Note: the PDK is modified. The flow below ran on IHP SG13G2 with a modified .lib file, in which the cells' delays, pin capacitances and power were randomly rescaled. The results are therefore not those of the original IHP SG13G2. The other PDK files (.lef, .gds, wire RC) are unchanged.

### config.mk
export PLATFORM = ihp-sg13g2
export DESIGN_NAME = uart_tx_sched
export DESIGN_NICKNAME = d
export VERILOG_FILES = /design/src/rtl/uart_tx_sched.sv
export SDC_FILE = /design/constraint.sdc
export NUM_CORES = 1
export LEC_CHECK = 0
export BUFFER_PORTS_ARGS = -buffer_cell sg13g2_buf_4
export CAP_MARGIN = 25
export CORE_MARGIN = 20
export CORE_UTILIZATION = 45
export CTS_BUF_LIST = sg13g2_buf_8
export CTS_CLUSTER_SIZE = 8
export DETAILED_ROUTE_END_ITERATION = 8
export LIB_FILES = /design/modified/sg13g2_stdcell_typ_1p20V_25C.lib
export PLACE_DENSITY = 0.87
export SKIP_LAST_GASP = 1
export SYNTH_ARGS = -nofsm -noshare
export SYNTH_HDL_FRONTEND = slang
export SYNTH_SLANG_ARGS = --single-unit
### constraint.sdc
create_clock -name sclk -period 1.25 [get_ports sclk]
set_input_delay 0.125 -clock sclk [delete_from_list [all_inputs] [get_ports sclk]]
set_output_delay 0.125 -clock sclk [all_outputs]
set_load 0.03 [all_outputs]
### src/rtl/uart_tx_sched.sv
// Round-robin scheduler sharing one UART transmitter among four byte requesters.
// It issues the start strobe and byte, tracks the frame, then holds a guard gap.
//
//   state      | meaning
//   IDLE       | waiting for a pending req while the transmitter is idle
//   SEND       | one-cycle start strobe and ack to the winner
//   WAIT_START | waiting for the transmitter to raise tx_busy
//   WAIT_END   | waiting for tx_busy to fall, then one cycle of done
//   GAP        | inter-frame guard, req ignored
module uart_tx_sched #(
    parameter int unsigned GAP_CYC = 16,
    parameter int unsigned GAP_W   = 8
) (
    input  logic        sclk,
    input  logic        rst_n,
    input  logic [3:0]  req,
    input  logic [31:0] req_data,
    input  logic        tx_busy,
    output logic        po_flag,
    output logic [7:0]  po_data,
    output logic [3:0]  ack,
    output logic [3:0]  done,
    output logic [1:0]  grant_id,
    output logic        busy
);

    typedef enum logic [2:0] {
        IDLE,
        SEND,
        WAIT_START,
        WAIT_END,
        GAP
    } state_t;

    localparam int unsigned      GAP_LOAD_I = (GAP_CYC == 0) ? 0 : GAP_CYC - 1;
    localparam logic [GAP_W-1:0] GAP_LOAD   = GAP_LOAD_I[GAP_W-1:0];
    localparam logic [GAP_W-1:0] GAP_ONE    = 1;

    state_t           state, state_nxt;
    logic [GAP_W-1:0] gap_cnt, gap_nxt;
    logic             end_seen, end_nxt;
    logic [1:0]       grant_nxt;
    logic [7:0]       data_nxt;
    logic [1:0]       win, idx;
    logic             found;

    // Search starts one past the last grant and wraps.
    always_comb begin
        win   = grant_id;
        idx   = grant_id;
        found = 1'b0;
        for (int i = 1; i <= 4; i++) begin
            idx = grant_id + 2'(i);
            if (!found && req[idx]) begin
                found = 1'b1;
                win   = idx;
            end
        end
    end

    always_comb begin
        state_nxt = state;
        gap_nxt   = gap_cnt;
        end_nxt   = end_seen;
        grant_nxt = grant_id;
        data_nxt  = po_data;
        unique case (state)
            IDLE: begin
                if (found && !tx_busy) begin
                    grant_nxt = win;
                    data_nxt  = req_data[{win, 3'b000} +: 8];
                    state_nxt = SEND;
                end
            end
            SEND: state_nxt = WAIT_START;
            WAIT_START: begin
                if (tx_busy) state_nxt = WAIT_END;
            end
            WAIT_END: begin
                // First low sample arms done for one cycle; leave on the following edge.
                if (end_seen) begin
                    end_nxt = 1'b0;
                    if (GAP_CYC == 0) begin
                        state_nxt = IDLE;
                    end else begin
                        state_nxt = GAP;
                        gap_nxt   = GAP_LOAD;
                    end
                end else if (!tx_busy) begin
                    end_nxt = 1'b1;
                end
            end
            GAP: begin
                if (gap_cnt == '0) state_nxt = IDLE;
                else               gap_nxt   = gap_cnt - GAP_ONE;
            end
            default: state_nxt = IDLE;
        endcase
    end

    always_ff @(posedge sclk) begin
        if (!rst_n) begin
            state    <= IDLE;
            gap_cnt  <= '0;
            end_seen <= 1'b0;
            grant_id <= 2'd3;
            po_data  <= 8'h00;
        end else begin
            state    <= state_nxt;
            gap_cnt  <= gap_nxt;
            end_seen <= end_nxt;
            grant_id <= grant_nxt;
            po_data  <= data_nxt;
        end
    end

    assign po_flag = (state == SEND);
    assign ack     = po_flag ? (4'b0001 << grant_id) : 4'b0000;
    assign done    = (state == WAIT_END && end_seen) ? (4'b0001 << grant_id) : 4'b0000;
    assign busy    = (state != IDLE);

endmodule

### ihp-sg13g2_excerpts/config.mk
# Some lines of ihp-sg13g2/config.mk
# The design's config.mk overrides what is set with ?=.
export DONT_USE_CELLS += \
sg13g2_lgcp_1 \
sg13g2_sighold \
sg13g2_slgcp_1 \
sg13g2_dfrbp_2
export CORE_MARGIN ?= 17.5
export PLACE_DENSITY ?= 0.65
export MIN_ROUTING_LAYER    ?= Metal2
export MAX_ROUTING_LAYER    ?= Metal5
### ihp-sg13g2_excerpts/tech.lef
# Some lines of ihp-sg13g2/lef/sg13g2_tech.lef
LAYER Metal1
  TYPE ROUTING ;
  DIRECTION HORIZONTAL ;
  PITCH 0.42 ;
  WIDTH 0.16 ;
END Metal1
LAYER Metal2
  TYPE ROUTING ;
  DIRECTION VERTICAL ;
  PITCH 0.48 ;
  WIDTH 0.20 ;
END Metal2
LAYER Metal3
  TYPE ROUTING ;
  DIRECTION HORIZONTAL ;
  PITCH 0.42 ;
  WIDTH 0.20 ;
END Metal3
LAYER Metal4
  TYPE ROUTING ;
  DIRECTION VERTICAL ;
  PITCH 0.48 ;
  WIDTH 0.20 ;
END Metal4
LAYER Metal5
  TYPE ROUTING ;
  DIRECTION HORIZONTAL ;
  PITCH 0.42 ;
  WIDTH 0.20 ;
END Metal5
# Some lines of ihp-sg13g2/lef/sg13g2_stdcell.lef
SITE CoreSite
  CLASS CORE ;
  SIZE 0.48 BY 3.78 ;
END CoreSite
### ihp-sg13g2_excerpts/setRC.tcl
# Some lines of ihp-sg13g2/setRC.tcl
# kohm/um and pF/um, for estimates until the routed wires are extracted.
set_layer_rc -layer Metal2 -resistance 2.53519E-03 -capacitance 1.69121E-04
set_layer_rc -layer Metal3 -resistance 1.54329E-03 -capacitance 1.82832E-04
set_layer_rc -layer Metal4 -resistance 6.31424E-04 -capacitance 1.66454E-04
set_layer_rc -layer Metal5 -resistance 6.84051E-04 -capacitance 8.57431E-05
set_wire_rc -signal -resistance 2.07259E-03 -capacitance 1.73072E-04
set_wire_rc -clock -resistance 2.48603E-03 -capacitance 1.44812E-04
### ihp-sg13g2_excerpts/modified/cells.lib
/* modified .lib (not the original values) */
/* An excerpt, not the whole library; the values are the modified ones that the flow read. It holds,
   for a selection of cell families, the type with the most instances after synthesis of run 1. Some
   cells of the worst setup path after layout of run 1 are included. Delay tables are given for some
   arcs of that path, cut to the rows and columns near its slews and loads. Where several tables fit
   an arc's edges, the slowest sets its delay; tables that set no delay on this path are left out.
   The other tables are samples, cut to their first index points. Everything else is left out. */
/* /design/modified/sg13g2_stdcell_typ_1p20V_25C.lib (modified) */
library (sg13g2_stdcell_typ_1p20V_25C) {
  delay_model : table_lookup;
  capacitive_load_unit (1,pf);
  leakage_power_unit : "1pW";
  time_unit : "1ns";
  voltage_unit : "1V";
  nom_voltage : 1.2;
  power_lut_template (POWER_7x7ds1) {
    variable_1 : input_transition_time;
    variable_2 : total_output_net_capacitance;
  }
  lu_table_template (TIMING_DELAY_7x7ds1) {
    variable_1 : input_net_transition;
    variable_2 : total_output_net_capacitance;
  }
  power_lut_template (passive_POWER_7x1ds1) {
    variable_1 : input_transition_time;
  }
  cell (sg13g2_a21oi_1) {
    area : 9.072;
    cell_leakage_power : 82.4234;
    pin (Y) {
      direction : "output";
      function : "!((A1*A2)+B1)";
    }
    pin (A1) {
      direction : "input";
      capacitance : 0.00250155;
      rise_capacitance : 0.00247831;
      fall_capacitance : 0.00252479;
    }
    pin (A2) {
      direction : "input";
      capacitance : 0.00253108;
      rise_capacitance : 0.00256953;
      fall_capacitance : 0.00249262;
    }
    pin (B1) {
      direction : "input";
      capacitance : 0.00238898;
      rise_capacitance : 0.0024475;
      fall_capacitance : 0.00233047;
    }
  }
  cell (sg13g2_a21oi_2) {
    area : 14.5152;
    pin (Y) {
      direction : "output";
      function : "!((A1*A2)+B1)";
      timing () {
        related_pin : "A1";
        timing_sense : negative_unate;
        timing_type : combinational;
        cell_fall (TIMING_DELAY_7x7ds1) {
          index_1 ("0.0186, 0.0966");
          index_2 ("0.001, 0.0468, 0.078");
          values ( \
            "0.039343, 0.145656, 0.215629", \
            "0.0694591, 0.191469, 0.261946" \
          );
        }
      }
    }
    pin (A1) {
      direction : "input";
      capacitance : 0.00482482;
      rise_capacitance : 0.00477923;
      fall_capacitance : 0.00487041;
    }
    pin (A2) {
      direction : "input";
      capacitance : 0.00504663;
      rise_capacitance : 0.00512223;
      fall_capacitance : 0.00497104;
    }
    pin (B1) {
      direction : "input";
      capacitance : 0.00468129;
      rise_capacitance : 0.00479877;
      fall_capacitance : 0.0045638;
    }
  }
  cell (sg13g2_and2_1) {
    area : 9.072;
    cell_leakage_power : 78.4377;
    pin (X) {
      direction : "output";
      function : "(A*B)";
      timing () {
        related_pin : "A";
        timing_sense : positive_unate;
        timing_type : combinational;
        cell_rise (TIMING_DELAY_7x7ds1) {
          index_1 ("0.0186, 0.0966");
          index_2 ("0.001, 0.0234, 0.039");
          values ( \
            "0.0875127, 0.178308, 0.235996", \
            "0.130003, 0.222083, 0.279671" \
          );
        }
      }
    }
    pin (A) {
      direction : "input";
      capacitance : 0.00241543;
      rise_capacitance : 0.00241715;
      fall_capacitance : 0.0024137;
    }
    pin (B) {
      direction : "input";
      capacitance : 0.00240931;
      rise_capacitance : 0.00246002;
      fall_capacitance : 0.0023586;
    }
  }
  cell (sg13g2_buf_8) {
    area : 23.5872;
    cell_leakage_power : 637.275;
    pin (X) {
      direction : "output";
      function : "A";
      timing () {
        related_pin : "A";
        timing_sense : positive_unate;
        timing_type : combinational;
        cell_rise (TIMING_DELAY_7x7ds1) {
          index_1 ("0.0966, 0.174, 0.3294");
          index_2 ("0.001, 0.1872");
          values ( \
            "0.13115, 0.234773", \
            "0.165586, 0.271958", \
            "0.215382, 0.328002" \
          );
        }
      }
    }
    pin (A) {
      direction : "input";
      capacitance : 0.00668131;
      rise_capacitance : 0.0067929;
      fall_capacitance : 0.00656972;
    }
  }
  cell (sg13g2_dfrbpq_1) {
    area : 48.9888;
    cell_leakage_power : 541.147;
    pin (Q) {
      direction : "output";
      function : "IQ";
    }
    pin (CLK) {
      direction : "input";
      capacitance : 0.00229883;
      rise_capacitance : 0.00246456;
      fall_capacitance : 0.00210549;
      internal_power () {
        rise_power (passive_POWER_7x1ds1) {
          index_1 ("0.0186, 0.0966");
          values ( \
            "0.0111573, 0.0107671" \
          );
        }
      }
    }
    pin (D) {
      direction : "input";
      capacitance : 0.00117828;
      rise_capacitance : 0.00116991;
      fall_capacitance : 0.00118667;
    }
    pin (RESET_B) {
      direction : "input";
      capacitance : 0.00422193;
      rise_capacitance : 0.00423017;
      fall_capacitance : 0.00421506;
    }
    ff (IQ,IQN) {
      clear : "RESET_B'";
      clocked_on : "CLK";
      next_state : "D";
    }
  }
  cell (sg13g2_dfrbpq_2) {
    area : 50.8032;
    pin (Q) {
      direction : "output";
      function : "IQ";
      timing () {
        related_pin : "CLK";
        timing_sense : non_unate;
        timing_type : rising_edge;
        cell_fall (TIMING_DELAY_7x7ds1) {
          index_1 ("0.0186, 0.0966");
          index_2 ("0.001, 0.0468, 0.078");
          values ( \
            "0.235182, 0.323128, 0.372561", \
            "0.288166, 0.37601, 0.425497" \
          );
        }
      }
    }
    pin (CLK) {
      direction : "input";
      capacitance : 0.00230662;
      rise_capacitance : 0.00247263;
      fall_capacitance : 0.00211294;
    }
    pin (D) {
      direction : "input";
      capacitance : 0.00118132;
      rise_capacitance : 0.00117306;
      fall_capacitance : 0.00118959;
    }
    pin (RESET_B) {
      direction : "input";
      capacitance : 0.0042585;
      rise_capacitance : 0.0042671;
      fall_capacitance : 0.00425133;
    }
    ff (IQ,IQN) {
      clear : "RESET_B'";
      clocked_on : "CLK";
      next_state : "D";
    }
  }
  cell (sg13g2_inv_1) {
    area : 5.4432;
    cell_leakage_power : 47.2524;
    pin (Y) {
      direction : "output";
      function : "!(A)";
      timing () {
        related_pin : "A";
        timing_sense : negative_unate;
        timing_type : combinational;
        cell_rise (TIMING_DELAY_7x7ds1) {
          index_1 ("0.0186, 0.0966, 0.174");
          index_2 ("0.001, 0.0234, 0.039");
          values ( \
            "0.0281736, 0.116309, 0.175548", \
            "0.0545718, 0.174509, 0.236109", \
            "0.0677592, 0.220611, 0.289395" \
          );
        }
      }
    }
    pin (A) {
      direction : "input";
      capacitance : 0.00215059;
      rise_capacitance : 0.0021894;
      fall_capacitance : 0.00211178;
    }
  }
  cell (sg13g2_mux2_1) {
    area : 18.144;
    cell_leakage_power : 209.388;
    pin (X) {
      direction : "output";
      function : "(!S*A0)+(S*A1)";
      timing () {
        related_pin : "S";
        timing_sense : negative_unate;
        timing_type : combinational;
        when : "(A0 * !A1)";
        cell_fall (TIMING_DELAY_7x7ds1) {
          index_1 ("0.0186, 0.0966, 0.174");
          index_2 ("0.001, 0.0234, 0.039");
          values ( \
            "0.152468, 0.225152, 0.264892", \
            "0.189191, 0.261797, 0.301671", \
            "0.212593, 0.285068, 0.325106" \
          );
        }
      }
      internal_power () {
        related_pin : "S";
        rise_power (POWER_7x7ds1) {
          index_1 ("0.0186, 0.0966");
          index_2 ("0.001, 0.0234");
          values ( \
            "0.00962138, 0.0100248", \
            "0.00952456, 0.00990753" \
          );
        }
      }
    }
    pin (A0) {
      direction : "input";
      capacitance : 0.00278055;
      rise_capacitance : 0.00282301;
      fall_capacitance : 0.00273808;
    }
    pin (A1) {
      direction : "input";
      capacitance : 0.00288461;
      rise_capacitance : 0.0029269;
      fall_capacitance : 0.00284232;
    }
    pin (S) {
      direction : "input";
      capacitance : 0.00505031;
      rise_capacitance : 0.00509659;
      fall_capacitance : 0.00500403;
    }
  }
  cell (sg13g2_nand3_1) {
    area : 9.072;
    cell_leakage_power : 82.8256;
    pin (Y) {
      direction : "output";
      function : "!(A*B*C)";
      timing () {
        related_pin : "C";
        timing_sense : negative_unate;
        timing_type : combinational;
        cell_fall (TIMING_DELAY_7x7ds1) {
          index_1 ("0.0966, 0.174");
          index_2 ("0.001, 0.0234, 0.039");
          values ( \
            "0.0961558, 0.259565, 0.367942", \
            "0.115871, 0.290212, 0.400017" \
          );
        }
      }
      internal_power () {
        related_pin : "C";
        rise_power (POWER_7x7ds1) {
          index_1 ("0.0186, 0.0966, 0.174");
          index_2 ("0.001, 0.0234");
          values ( \
            "0.00239822, 0.00241038", \
            "0.00218173, 0.00230158", \
            "0.00224279, 0.00224406" \
          );
        }
      }
    }
    pin (A) {
      direction : "input";
      capacitance : 0.00218863;
      rise_capacitance : 0.00221596;
      fall_capacitance : 0.00216129;
    }
    pin (B) {
      direction : "input";
      capacitance : 0.00228721;
      rise_capacitance : 0.00236733;
      fall_capacitance : 0.00220709;
    }
    pin (C) {
      direction : "input";
      capacitance : 0.00226417;
      rise_capacitance : 0.00235619;
      fall_capacitance : 0.00217215;
    }
  }
  cell (sg13g2_nor2_1) {
    area : 7.2576;
    cell_leakage_power : 52.2418;
    pin (Y) {
      direction : "output";
      function : "!(A+B)";
    }
    pin (A) {
      direction : "input";
      capacitance : 0.00206766;
      rise_capacitance : 0.00204828;
      fall_capacitance : 0.00208704;
    }
    pin (B) {
      direction : "input";
      capacitance : 0.00198496;
      rise_capacitance : 0.00203508;
      fall_capacitance : 0.00193483;
    }
  }
  cell (sg13g2_nor3_2) {
    area : 16.3296;
    pin (Y) {
      direction : "output";
      function : "!(A+B+C)";
      timing () {
        related_pin : "B";
        timing_sense : negative_unate;
        timing_type : combinational;
        cell_rise (TIMING_DELAY_7x7ds1) {
          index_1 ("0.0186, 0.0966");
          index_2 ("0.001, 0.0468");
          values ( \
            "0.078284, 0.325968", \
            "0.107985, 0.36117" \
          );
        }
      }
    }
    pin (A) {
      direction : "input";
      capacitance : 0.00391659;
      rise_capacitance : 0.00387186;
      fall_capacitance : 0.00396132;
    }
    pin (B) {
      direction : "input";
      capacitance : 0.00391122;
      rise_capacitance : 0.0039101;
      fall_capacitance : 0.00391234;
    }
    pin (C) {
      direction : "input";
      capacitance : 0.00378886;
      rise_capacitance : 0.00390534;
      fall_capacitance : 0.00367237;
    }
  }
  cell (sg13g2_o21ai_1) {
    area : 9.072;
    cell_leakage_power : 130.439;
    pin (Y) {
      direction : "output";
      function : "!((A1+A2)*B1)";
      timing () {
        related_pin : "A1";
        timing_sense : negative_unate;
        timing_type : combinational;
        cell_rise (TIMING_DELAY_7x7ds1) {
          index_1 ("0.0186, 0.0966, 0.174");
          index_2 ("0.001, 0.0234, 0.039");
          values ( \
            "0.070852, 0.237045, 0.350843", \
            "0.101069, 0.271394, 0.385492", \
            "0.120717, 0.300791, 0.415307" \
          );
        }
      }
    }
    pin (A1) {
      direction : "input";
      capacitance : 0.00293325;
      rise_capacitance : 0.00301384;
      fall_capacitance : 0.00285266;
    }
    pin (A2) {
      direction : "input";
      capacitance : 0.00290632;
      rise_capacitance : 0.00306896;
      fall_capacitance : 0.00274368;
    }
    pin (B1) {
      direction : "input";
      capacitance : 0.00279238;
      rise_capacitance : 0.00287067;
      fall_capacitance : 0.00271409;
    }
  }
  cell (sg13g2_tiehi) {
    area : 7.2576;
    cell_leakage_power : 40.6463;
    pin (L_HI) {
      direction : "output";
      function : "1";
    }
  }
}
Results with the modified .lib:
# Use of the excerpt's cells after synthesis of run 1

Cells by type:

| cell type        | number | total area (µm²) |
|---|---|---|
| dfrbpq_1         | 22     | 1,077.8 |
| nand3_1          | 19     | 172.4 |
| nor2_1           | 15     | 108.9 |
| a21oi_1          | 12     | 108.9 |
| o21ai_1          | 9      | 81.6 |
| mux2_1           | 8      | 145.2 |
| inv_1            | 7      | 38.1 |
| buf_8            | 6      | 141.5 |
| and2_1           | 4      | 36.3 |
| nor3_2           | 2      | 32.7 |
| tiehi            | 1      | 7.3 |
| other types (14) | 67     | 689.1 |
| total            | 172    | 2,639.6 |

# Worst setup path after layout of run 1, arc by arc

With extracted wires. A load is pins plus wire; the timer also models wire resistance, so a delay can differ from the table's value at that load.

Path kind: reg2reg
Launch clock arrival: 0.1974 ns

Arc by arc:

| cell type | timing arc | transitions  | input wire delay (ns) | input slew (ns) | fanout | load (pF) | cell delay (ns) |
|---|---|---|---|---|---|---|---|
| dfrbpq_2  | CLK -> Q   | rise -> fall | 0.0000                | 0.0390          | 7      | 0.0318    | 0.3074 |
| nand2b_1  | B -> Y     | fall -> rise | 0.0010                | 0.0864          | 1      | 0.0125    | 0.1038 |
| a21oi_2   | A1 -> Y    | rise -> fall | 0.0002                | 0.0848          | 1      | 0.0091    | 0.0861 |
| nor3_2    | B -> Y     | fall -> rise | 0.0001                | 0.0602          | 5      | 0.0340    | 0.2745 |
| buf_8     | A -> X     | rise -> rise | 0.0006                | 0.2923          | 7      | 0.0393    | 0.2262 |
| mux2_1    | S -> X     | rise -> fall | 0.0006                | 0.0610          | 1      | 0.0053    | 0.1863 |
| a22oi_1   | B1 -> Y    | fall -> rise | 0.0001                | 0.0446          | 1      | 0.0087    | 0.1235 |
| nand3_1   | C -> Y     | rise -> fall | 0.0002                | 0.1209          | 1      | 0.0040    | 0.1249 |

Arrival time: 1.6329 ns
Data required time: 1.2671 ns
Setup slack: -0.3658 ns

Results with the modified .lib:
==> key figures, run 1 <==
Worst setup path
  • Worst Setup SP: grant_id[0]$_SDFFE_PN1P_
  • Capturing point of the worst reg2reg path: po_data[2]$_SDFFE_PN0P_
  • Critical path cell sequence: nand2b_1, a21oi_2, nor3_2, buf_8, mux2_1, a22oi_1, nand3_1
  • Worst r2r src: grant_id[0]$_SDFFE_PN1P_
  • Critical path fanouts, max: 7
  • Crit path max-delay family: simple AND/OR/NAND/NOR gates
  • Crit path kind: reg2reg
  • CP Data Required Time: 1.27 ns
  • Worst path bufs/invs: 1
  • Register-to-register setup slack: -0.37 ns
  • Worst Reg-to-Reg Cells: 7
  • Critical path's slowest cell: dfrbpq_2
  • Crit path arrival time: 1.63 ns
  • CP max stage delay: between 0.3 and 0.4 ns
  • Crit end category: flop
  • Crit path launch type: flop

Final layout
  • Inserted Diodes: 0
  • Commonest non-fill, non-tap cell in the layout: buf_1
  • Fin nets: about 360
  • Commonest non-fill, non-tap cells in the layout: 52 x buf_1, 48 x buf_4, 22 x buf_8, 22 x tiehi
  • Area delta synth->final: 69.8%
  • Final Util: 0.818
  • Share of cells above drive strength 1: 0.367
  • Fillers: 182
  • Final non-filler cell total: 324

Timing
  • Tmin final: 1.62 ns
  • Worst Max-Slew Pin Slew: 0.357 ns
  • Final Hold Fails: 0
  • Pins Over Slew Limit: 0
  • Fin crit share: 1.29
  • Final worst slack: -0.366 ns
  • Max-fanout violation count: 0
  • RSZ-0062 raised after global routing: true
  • Worst Skew: 0.00213 ns
  • Highest Clock Rate: just over 0.6 GHz
  • Slew HR: 0.858
  • Final setup viols: 32

Floorplan
  • Die outline area: between 10,000 and 15,000 um2
  • Tap Count: 0
  • Starting Density: 0.482
  • Std cell rows: 19
  • Die Y: 117 um
  • I/O pin count: 59
  • Die X: between 100 and 150 um
  • Core Footprint: 5480 um2

Logic synthesis
  • Syn Area/Cell: 15.3 um2
  • Synthesized flop and latch total: 22
  • Yosys top cell by area: dfrbpq_1
  • Syn Inst Count: 172
  • Netlist cell types: 25
  • Top cells by area, synth: dfrbpq_1 41%, nand3_1 6.5%, mux2_1 5.5%
  • Mapped Area: around 2600 um2
  • Post-synthesis sequential area ratio: 0.408
  • Yosys top cell area share: 0.408
  • Syn. warnings: 1

Detailed routing
  • Initial DRC count: 223
  • Max Used Layer: Metal5
  • DRT Metal2 WL: 5130 um
  • First-pass iteration count of the detailed router: 4
  • # DRC: 0
  • Metal3 WL: 3300 um
  • Via density: between 6 and 7
  • DR WL Metal4: 950 um
  • DR WL/cell: 29.0 um
  • ANT nets after route: 0
  • Routed vias: 2,011
  • Final WL: 9410 um

Power and ir drop
  • Max VDD drop: 8290 uV
  • Power Density: about 440 nW/um2
  • Leak: 94.9 nW

Global route
  • Total GRT Usage: 0.0773
  • First-pass GRT wire length: 11,800 um
  • Initial antenna violation count: 0
  • Largest net degree at the start of global routing: 9
  • Vias in the first global route: 1,788
  • GRT overflow: 0

CTS
  • Clk pin slew, worst setup/hold paths: 0.04 ns
  • CTS tree: done
  • CTS H-tree depth: 2
  • CTS buffer count: 5
  • Hold-fix buffers, CTS: 0
  • Clock latency at the later pin of the worst-skew pair: 0.20 ns
  • Sink Count: 22
  • Clk buf depth: 2
  • Root buffer cell: buf_8

Hold path
  • HP Class: in2reg
  • Worst hold start: rst_n
  • Hold Crit Depth: 2
  • Hold EP: grant_id[1]$_SDFFE_PN1P_

Flow run
  • Maxcap violations: 0

Placement
  • Placed wire-length estimate: just over 5000 um
  • Port Buffer Count: 58
  • Dpl cells: 287
  • RePlAce Congestion: around 0.5

Run status
  • Violated checks: setup timing
  • Status: complete, but fails checks
[cell type report]
cell class                      count  area, um2  share of cell area
Clock buffer                        5        118              0.0263
Timing Repair Buffer              131       1600               0.357
Inverter                            7       39.9             0.00890
Multi-Input combinational cell    134       1460               0.327
Clock inverter                      3       16.3             0.00364
Sequential cell                    22       1080               0.242
Tie cell                           22        160              0.0356
[Yosys cell counts]
cell	n
dfrbpq_1	22
nand3_1	19
nor2_1	15
nand2_1	13
a21oi_1	12
nor3_1	11
a22oi_1	10
nand3b_1	9
o21ai_1	9
mux2_1	8
inv_1	7
buf_8	6
nand2b_1	6
and2_1	4
and3_1	3
nor2b_1	3
nor4_1	3
buf_2	2
nor2_2	2
nor3_2	2
nor4_2	2
and3_2	1
nand2_2	1
nor2b_2	1
tiehi	1
[flip-flops by register name, indices dropped and copies added, names as in the netlist]
signal,cells
gap_cnt,8
grant_id,2
end_seen,1
state,3
po_data,8
[worst reg2reg max path, delay by kind of cell (launching register included)]
family,cells,stage delay (ns)
simple gates,3,0.50
flops,1,0.31
buf+inv,1,0.23
compound gates,2,0.21
mux,1,0.19
[worst max-delay path by stage]
| stage | endpoint | slack, ns | depth (start not counted) |
|---|---|---|---|
| 2_1_floorplan | po_data[5]$_SDFFE_PN0P_ | -0.17 | 9 |
| 3_3_place_gp | po_data[5]$_SDFFE_PN0P_ | -0.11 | 7 |
| 3_5_place_dp | po_data[7]$_SDFFE_PN0P_ | -0.16 | 7 |
| 4_1_cts | po_data[5]$_SDFFE_PN0P_ | -0.15 | 7 |
| 5_1_grt | po_data[2]$_SDFFE_PN0P_ | -0.43 | 7 |
| 6_report | po_data[2]$_SDFFE_PN0P_ | -0.37 | 7 |
[per-stage QoR]
stage	instance area [um2]	TNS (ns)	setup WS, ns	hold WS [ns]	total power [mW]
floorplan	2820	-0.814	-0.166	0.274	1.29
global placement	3820	-0.671	-0.109	0.349	1.42
detailed placement	3820	-1.08	-0.155	0.358	1.43
CTS	4330	-2.32	-0.154	0.145	1.90
global route	4480	-8.74	-0.428	0.177	2.04
finish	4480	-5.96	-0.366	0.176	1.98
[power breakdown]
part | internal (mW) | total, mW | switching, mW
combinational | 0.262 | 0.501 | 0.240
clock | 0.264 | 0.438 | 0.174
sequential | 1.02 | 1.04 | 0.0231
total | 1.55 | 1.98 | 0.437
[logic make-up (layout without fill, tap and decap cells)]
logic type	after synthesis	count (layout)	share of synthesized area
AND/OR/NAND/NOR	95	95	0.346
AO/OA/AOI/OAI	31	31	0.113
flip-flops	22	22	0.408
buffers and inverters	15	146	0.0749
multiplexers	8	8	0.0550
other	1	22	0.00275
[per-layer routing]
layer,global-route usage,vias up
Metal5,0,-
Metal4,0.00173,4
Metal3,0.100,159
Metal2,0.224,940
Metal1,-,908
[repair_timing]
action,in CTS,in global routing
setup buffers,19,13
pin swaps,27,16
setup endpoints to repair,23,30
gates resized for setup,32,22
No activity file was read; power rests on OpenSTA's default activity.
==> inputs of run 2 (changes only) <==
Settings changed: RECOVER_POWER from default to 25.
Results with the modified .lib:
==> key figures, run 2 (same netlist as run 1, synthesis figures left out) <==
Run status
  • Status: complete, but fails checks
  • Violated checks: setup timing

CTS
  • Clk buf depth: 2 (unchanged)
  • Clk pin slew, worst setup/hold paths: 0.04 ns (about the same)
  • Clock latency at the later pin of the worst-skew pair: 0.20 ns (about the same)
  • Sink Count: 22 (unchanged)
  • Root buffer cell: buf_8
  • CTS H-tree depth: 2 (unchanged)
  • CTS buffer count: 5 (unchanged)
  • CTS tree: done
  • Hold-fix buffers, CTS: 0 (unchanged)

Timing
  • Worst Skew: 0.000846 ns (-0.00128 ns)
  • Pins Over Slew Limit: 0 (unchanged)
  • WHS: 0.177 ns (+0.00132 ns)
  • Fin crit share: 1.29 (+0.00207)
  • Tmin final: 1.62 ns (+0.00259 ns)
  • RSZ-0062 raised after global routing: true
  • Slew HR: 0.858 (about the same)
  • Worst Max-Slew Pin Slew: 0.357 ns (-0.000183 ns)
  • Setup_tns: -5.95 ns (+0.00706 ns)
  • Highest Clock Rate: 0.618 GHz (-0.16%)
  • Final Hold Fails: 0 (unchanged)
  • Final worst slack: -0.368 ns (-0.00259 ns)
  • Max-fanout violation count: 0 (unchanged)
  • Final setup viols: 32 (unchanged)

Global route
  • Total GRT Usage: 0.0773 (unchanged)
  • First-pass GRT wire length: 11,800 um (unchanged)
  • GRT overflow: 0 (unchanged)
  • Largest net degree at the start of global routing: 9 (unchanged)
  • Vias in the first global route: 1,788 (unchanged)
  • Initial antenna violation count: 0 (unchanged)

Final layout
  • Commonest non-fill, non-tap cells in the layout: 54 x buf_1, 46 x buf_4, 22 x buf_8, 22 x tiehi
  • Largest regs: gap_cnt (8), po_data (8), state (3)
  • Fin nets: 362 (unchanged)
  • Area delta synth->final: 69.3%
  • Inserted Diodes: 0 (unchanged)
  • Commonest non-fill, non-tap cell in the layout: buf_1
  • Post-route cell area: 4470 um2 (-0.32%)
  • Share of cells above drive strength 1: 0.361 (-0.00617)

Worst setup path
  • Crit path launch type: flop
  • Worst Reg-to-Reg Cells: 7 (unchanged)
  • Critical path fanouts, max: 7 (unchanged)
  • Capturing point of the worst reg2reg path: po_data[2]$_SDFFE_PN0P_
  • Register-to-register setup slack: -0.37 ns (about the same)
  • Crit path kind: reg2reg
  • Worst r2r src: grant_id[0]$_SDFFE_PN1P_
  • CP Data Required Time: 1.27 ns (about the same)
  • Crit path arrival time: 1.64 ns (about the same)
  • Crit end category: flop

Hold path
  • Worst hold start: rst_n
  • HP Class: in2reg
  • Hold Crit Depth: 2 (unchanged)
  • Hold EP: grant_id[1]$_SDFFE_PN1P_

Placement
  • Port Buffer Count: 58 (unchanged)
  • Placed wire-length estimate: 5080 um (unchanged)
  • RePlAce Congestion: 0.509 (unchanged)
  • Placed cell areas: 3820 um2 (unchanged)

Detailed routing
  • ANT nets after route: 0 (unchanged)
  • Final WL: 9450 um (+0.45%)
  • Routed vias: 2,009 (-0.099%)
  • Metal3 WL: 3340 um (+1.1%)
  • DR WL Metal4: 958 um (+0.84%)
  • Initial DRC count: 218 (-2.2%)
  • Via density: 6.20 (about the same)
  • First-pass iteration count of the detailed router: 4 (unchanged)
  • DRT Metal2 WL: 5130 um (about the same)
  • DR WL/cell: 29.2 um (+0.45%)
  • # DRC: 0 (unchanged)

Power and ir drop
  • Sequential share of power: 0.528 (+0.002)
  • Power Total: 1.98 mW (-0.31%)
  • Clock power share: 0.221 (about the same)
  • Max VDD drop: 8160 uV (-1.6%)
  • Sw frac: 0.220 (about the same)
  • Power Density: 442 nW/um2 (about the same)
  • Power Internal: 1.54 mW (-0.30%)
  • Net Sw Power: 0.435 mW (-0.36%)
  • Combinational share of power: 0.251 (-0.002)
  • Leak: 95.0 nW (about the same)

Flow run
  • Maxcap violations: 0 (unchanged)

Floorplan
  • Die X: 117 um (unchanged)
  • Std cell rows: 19 (unchanged)
  • Die outline area: 13,600 um2 (unchanged)
  • Tap Count: 0 (unchanged)
  • Starting Density: 0.482 (unchanged)
  • Die Y: 117 um (unchanged)
  • I/O pin count: 59 (unchanged)
  • Core Footprint: 5480 um2 (unchanged)
run 2: changes by cell type in the layout (fill, tap and decap cells not counted):
cell,previous run,this run
buf_1,52,54
buf_4,48,46
run 2: stage by stage:
stage	std cells	setup WS (ns)	utilization
3_3_place_gp	287	-0.109	0.697
5_1_grt	324	-0.428	0.815
3_5_place_dp	287	-0.155	0.697
4_1_cts	314	-0.154	0.789
6_report	324	-0.368	0.815
2_1_floorplan	193	-0.166	-
run 2: critical path: stages (launching register included):
cell	delay [ns]
dfrbpq_2	0.31
nand2b_1	0.10
a21oi_2	0.09
nor3_2	0.27
buf_8	0.22
mux2_1	0.19
a22oi_1	0.13
nand3_1	0.13
run 2: timing repair:
item                                    CTS  global route
endpoints found under the setup margin   23            30
resized for setup                        32            22
pin swaps                                27            16
cloned                                    0             0
setup buffers                            19            13
run 2: power by group through the flow:
| stage | combinational [mW] | clock, mW | sequential [mW] |
|---|---|---|---|
| finish | 0.497 | 0.436 | 1.04 |
| global route | 0.529 | 0.464 | 1.05 |
| CTS | 0.435 | 0.429 | 1.04 |
| detailed placement | 0.381 | 0 | 1.05 |
| global placement | 0.375 | 0 | 1.05 |
| floorplan | 0.202 | 0 | 1.09 |
run 2: cell type report:
type	instances	area, um2
clock inverter	3	16.3
inverter	7	39.9
sequential	22	1080
clock buffer	5	118
multi-input combinational	134	1460
tie	22	160
fill	184	1010
timing repair buffer	131	1590
run 2: how the worst max path moves through the flow:
stage | slack [ns] | cells after the start | start | to
2_1_floorplan | -0.17 | 9 | grant_id[0]$_SDFFE_PN1P_ | po_data[5]$_SDFFE_PN0P_
3_3_place_gp | -0.11 | 7 | grant_id[1]$_SDFFE_PN1P_ | po_data[5]$_SDFFE_PN0P_
3_5_place_dp | -0.16 | 7 | grant_id[1]$_SDFFE_PN1P_ | po_data[7]$_SDFFE_PN0P_
4_1_cts | -0.15 | 7 | grant_id[1]$_SDFFE_PN1P_ | po_data[5]$_SDFFE_PN0P_
5_1_grt | -0.43 | 7 | grant_id[0]$_SDFFE_PN1P_ | po_data[2]$_SDFFE_PN0P_
6_report | -0.37 | 7 | grant_id[0]$_SDFFE_PN1P_ | po_data[2]$_SDFFE_PN0P_
run 2: layer usage:
metal / part of all wire / global-route usage
Metal3: 0.35 / 0.100
Metal4: 0.10 / 0.00173
Metal5: 0.0023 / 0
Metal2: 0.54 / 0.224
==> inputs of run 3 (changes only) <==
Settings changed: PLACE_DENSITY 0.87 to 0.84.
Clock period 1.25 ns to 2.1 ns, I/O delays scaled along.
Results with the modified .lib:
==> key figures, run 3 (same netlist as run 1, synthesis figures left out) <==
Run status
  • Status: completed

Placement
  • Port Buffer Count: 58 (unchanged)
  • Dpl cells: 254 (-11%)
  • Placed wire-length estimate: 4900 um (-3.6%)
  • RePlAce Congestion: 0.514 (+0.88%)

Power and ir drop
  • Power Total: 1.06 mW (-46%)
  • Leak: 108 nW (+13%)
  • Max VDD drop: 2300 uV (-72%)
  • Power Density: 293 nW/um2 (-34%)

Timing
  • Fin crit share: 0.843 (-0.451)
  • Final setup viols: 0 (-100%)
  • Tmin final: 1.77 ns (+0.153 ns)
  • Highest Clock Rate: 0.565 GHz (-8.6%)
  • Final Hold Fails: 0 (unchanged)
  • Worst Skew: 0.00344 ns (+0.00260 ns)
  • Slew HR: 0.849 (-0.00916)
  • Pins Over Slew Limit: 0 (unchanged)
  • Worst Max-Slew Pin Slew: 0.380 ns (+0.0230 ns)
  • Max-fanout violation count: 0 (unchanged)
  • RSZ-0062 raised after global routing: false
  • Setup_tns: 0 ns (+5.95 ns)

Worst setup path
  • CP max stage delay: 0.31 ns (about the same)
  • Crit end category: flop
  • Critical path cell sequence: buf_1, nand2_1, a21oi_1, nor3_2, buf_2, mux2_1, a22oi_1, nand3_1
  • Crit path kind: reg2reg
  • Critical path's slowest cell: dfrbpq_1
  • Register-to-register setup slack: 0.33 ns (+0.70 ns)
  • Crit path launch type: flop
  • CP Data Required Time: 2.12 ns (+0.85 ns)
  • Crit path arrival time: 1.79 ns (+0.15 ns)
  • Worst Setup SP: grant_id[1]$_SDFFE_PN1P_
  • Worst r2r src: grant_id[1]$_SDFFE_PN1P_
  • Critical path fanouts, max: 8 (+1)

CTS
  • Sink Count: 22 (unchanged)
  • CTS H-tree depth: 2 (unchanged)
  • Root buffer cell: buf_8
  • Cts repair resizes: 0 (-100%)
  • Clk buf depth: 2 (unchanged)
  • Setup bufs post-CTS: 0 (-19)
  • CTS buffer count: 5 (unchanged)
  • CTS tree: done
  • Clock latency at the later pin of the worst-skew pair: 0.20 ns (about the same)
  • Clk pin slew, worst setup/hold paths: 0.04 ns (about the same)
  • Hold-fix buffers, CTS: 0 (unchanged)

Detailed routing
  • Via density: 5.40 (-13%)
  • # DRC: 0 (unchanged)
  • First-pass iteration count of the detailed router: 4 (unchanged)
  • Initial DRC count: 68 (-69%)
  • Final WL: 5750 um (-39%)
  • ANT nets after route: 0 (unchanged)
  • DR WL/cell: 22.0 um (-25%)
  • Routed vias: 1,409 (-30%)

Flow run
  • Maxcap violations: 0 (unchanged)

Floorplan
  • Die Y: 117 um (unchanged)
  • Tap Count: 0 (unchanged)
  • Core Footprint: 5480 um2 (unchanged)
  • Die outline area: 13,600 um2 (unchanged)
  • Std cell rows: 19 (unchanged)
  • Die X: 117 um (unchanged)
  • Starting Density: 0.482 (unchanged)
  • I/O pin count: 59 (unchanged)

Final layout
  • Area of the multi-input gates: 1360 um2 (-7.3%)
  • Largest regs: gap_cnt (8), po_data (8), state (3)
  • Fillers: 297 (+61%)
  • Commonest non-fill, non-tap cell in the layout: buf_4
  • Share of cells above drive strength 1: 0.241 (-0.120)
  • Area delta synth->final: 36.8%
  • Commonest non-fill, non-tap cells in the layout: 48 x buf_4, 22 x dfrbpq_1, 22 x tiehi, 20 x buf_1, 19 x nand3_1
  • Inserted Diodes: 0 (unchanged)
  • Sequential cell area: 1080 um2 (-0.50%)
  • Fin nets: 300 (-17%)
  • Final non-filler cell total: 261 (-19%)

Hold path
  • Worst hold start: req_data[30]
  • HP Class: in2reg

Global route
  • First-pass GRT wire length: 9370 um (-21%)
  • Initial antenna violation count: 0 (unchanged)
  • GRT overflow: 0 (unchanged)
  • Total GRT Usage: 0.0607 (-0.0166)
  • Vias in the first global route: 1,430 (-20%)
  • Largest net degree at the start of global routing: 9 (unchanged)
## run 3: cell types whose count changed in the layout (fill, tap and decap cells not counted), moves of 3 or more
cell,change
buf_1,-34
nor2_1,+8
buf_8,-17
dfrbpq_1,+3
buf_2,-13
nor2_2,-8
nand2_1,+4
nor3_2,-6
dfrbpq_2,-3
nor3_1,+6
nand2_2,-4
## run 3: power by group
| group | switching [mW] | internal (mW) |
|---|---|---|
| registers | 0.0118 | 0.606 |
| clock network | 0.0946 | 0.156 |
| logic | 0.0964 | 0.0952 |
| total | 0.203 | 0.857 |
## run 3: worst max-delay path: cells and delay by family (launching register included)
kind            cells  cell delay (ns)
compound gates      2             0.17
buf+inv             2             0.47
flops               1             0.31
mux                 1             0.20
simple gates        3             0.45
## run 3: layout make-up
type | count | share of cell area
inverter | 7 | 0.0105
timing repair buffer | 69 | 0.236
clock buffer | 5 | 0.0326
clock inverter | 2 | 0.00301
tie | 22 | 0.0442
sequential | 22 | 0.298
multi-input combinational | 134 | 0.376
## run 3: per-stage QoR
step	util	setup slack (ns)	area (um2)	hold slack (ns)
6_report	0.659	0.329	3610	0.262
5_1_grt	0.659	0.117	3610	0.261
4_1_cts	0.672	0.318	3690	0.217
3_5_place_dp	0.649	0.330	3560	0.385
3_3_place_gp	0.649	0.397	3560	0.384
2_1_floorplan	-	0.566	2790	0.359
## run 3: worst paths after layout
kind | end | depth (start not counted)
setup reg to reg | po_data[4]$_SDFFE_PN0P_ | 8
hold reg to reg | gap_cnt[4]$_SDFFE_PN0P_ | 2
hold / removal | po_data[6]$_SDFFE_PN0P_ | 3
setup / recovery | po_data[4]$_SDFFE_PN0P_ | 8
## run 3: routing by layer
metal / GRT usage / vias to the layer above / wire (um)
Metal2: 0.171 / 604 / 3470
Metal3: 0.0838 / 22 / 2210
Metal5: 0 / - / 0
Metal1: - / 783 / -
Metal4: 0 / 0 / 63
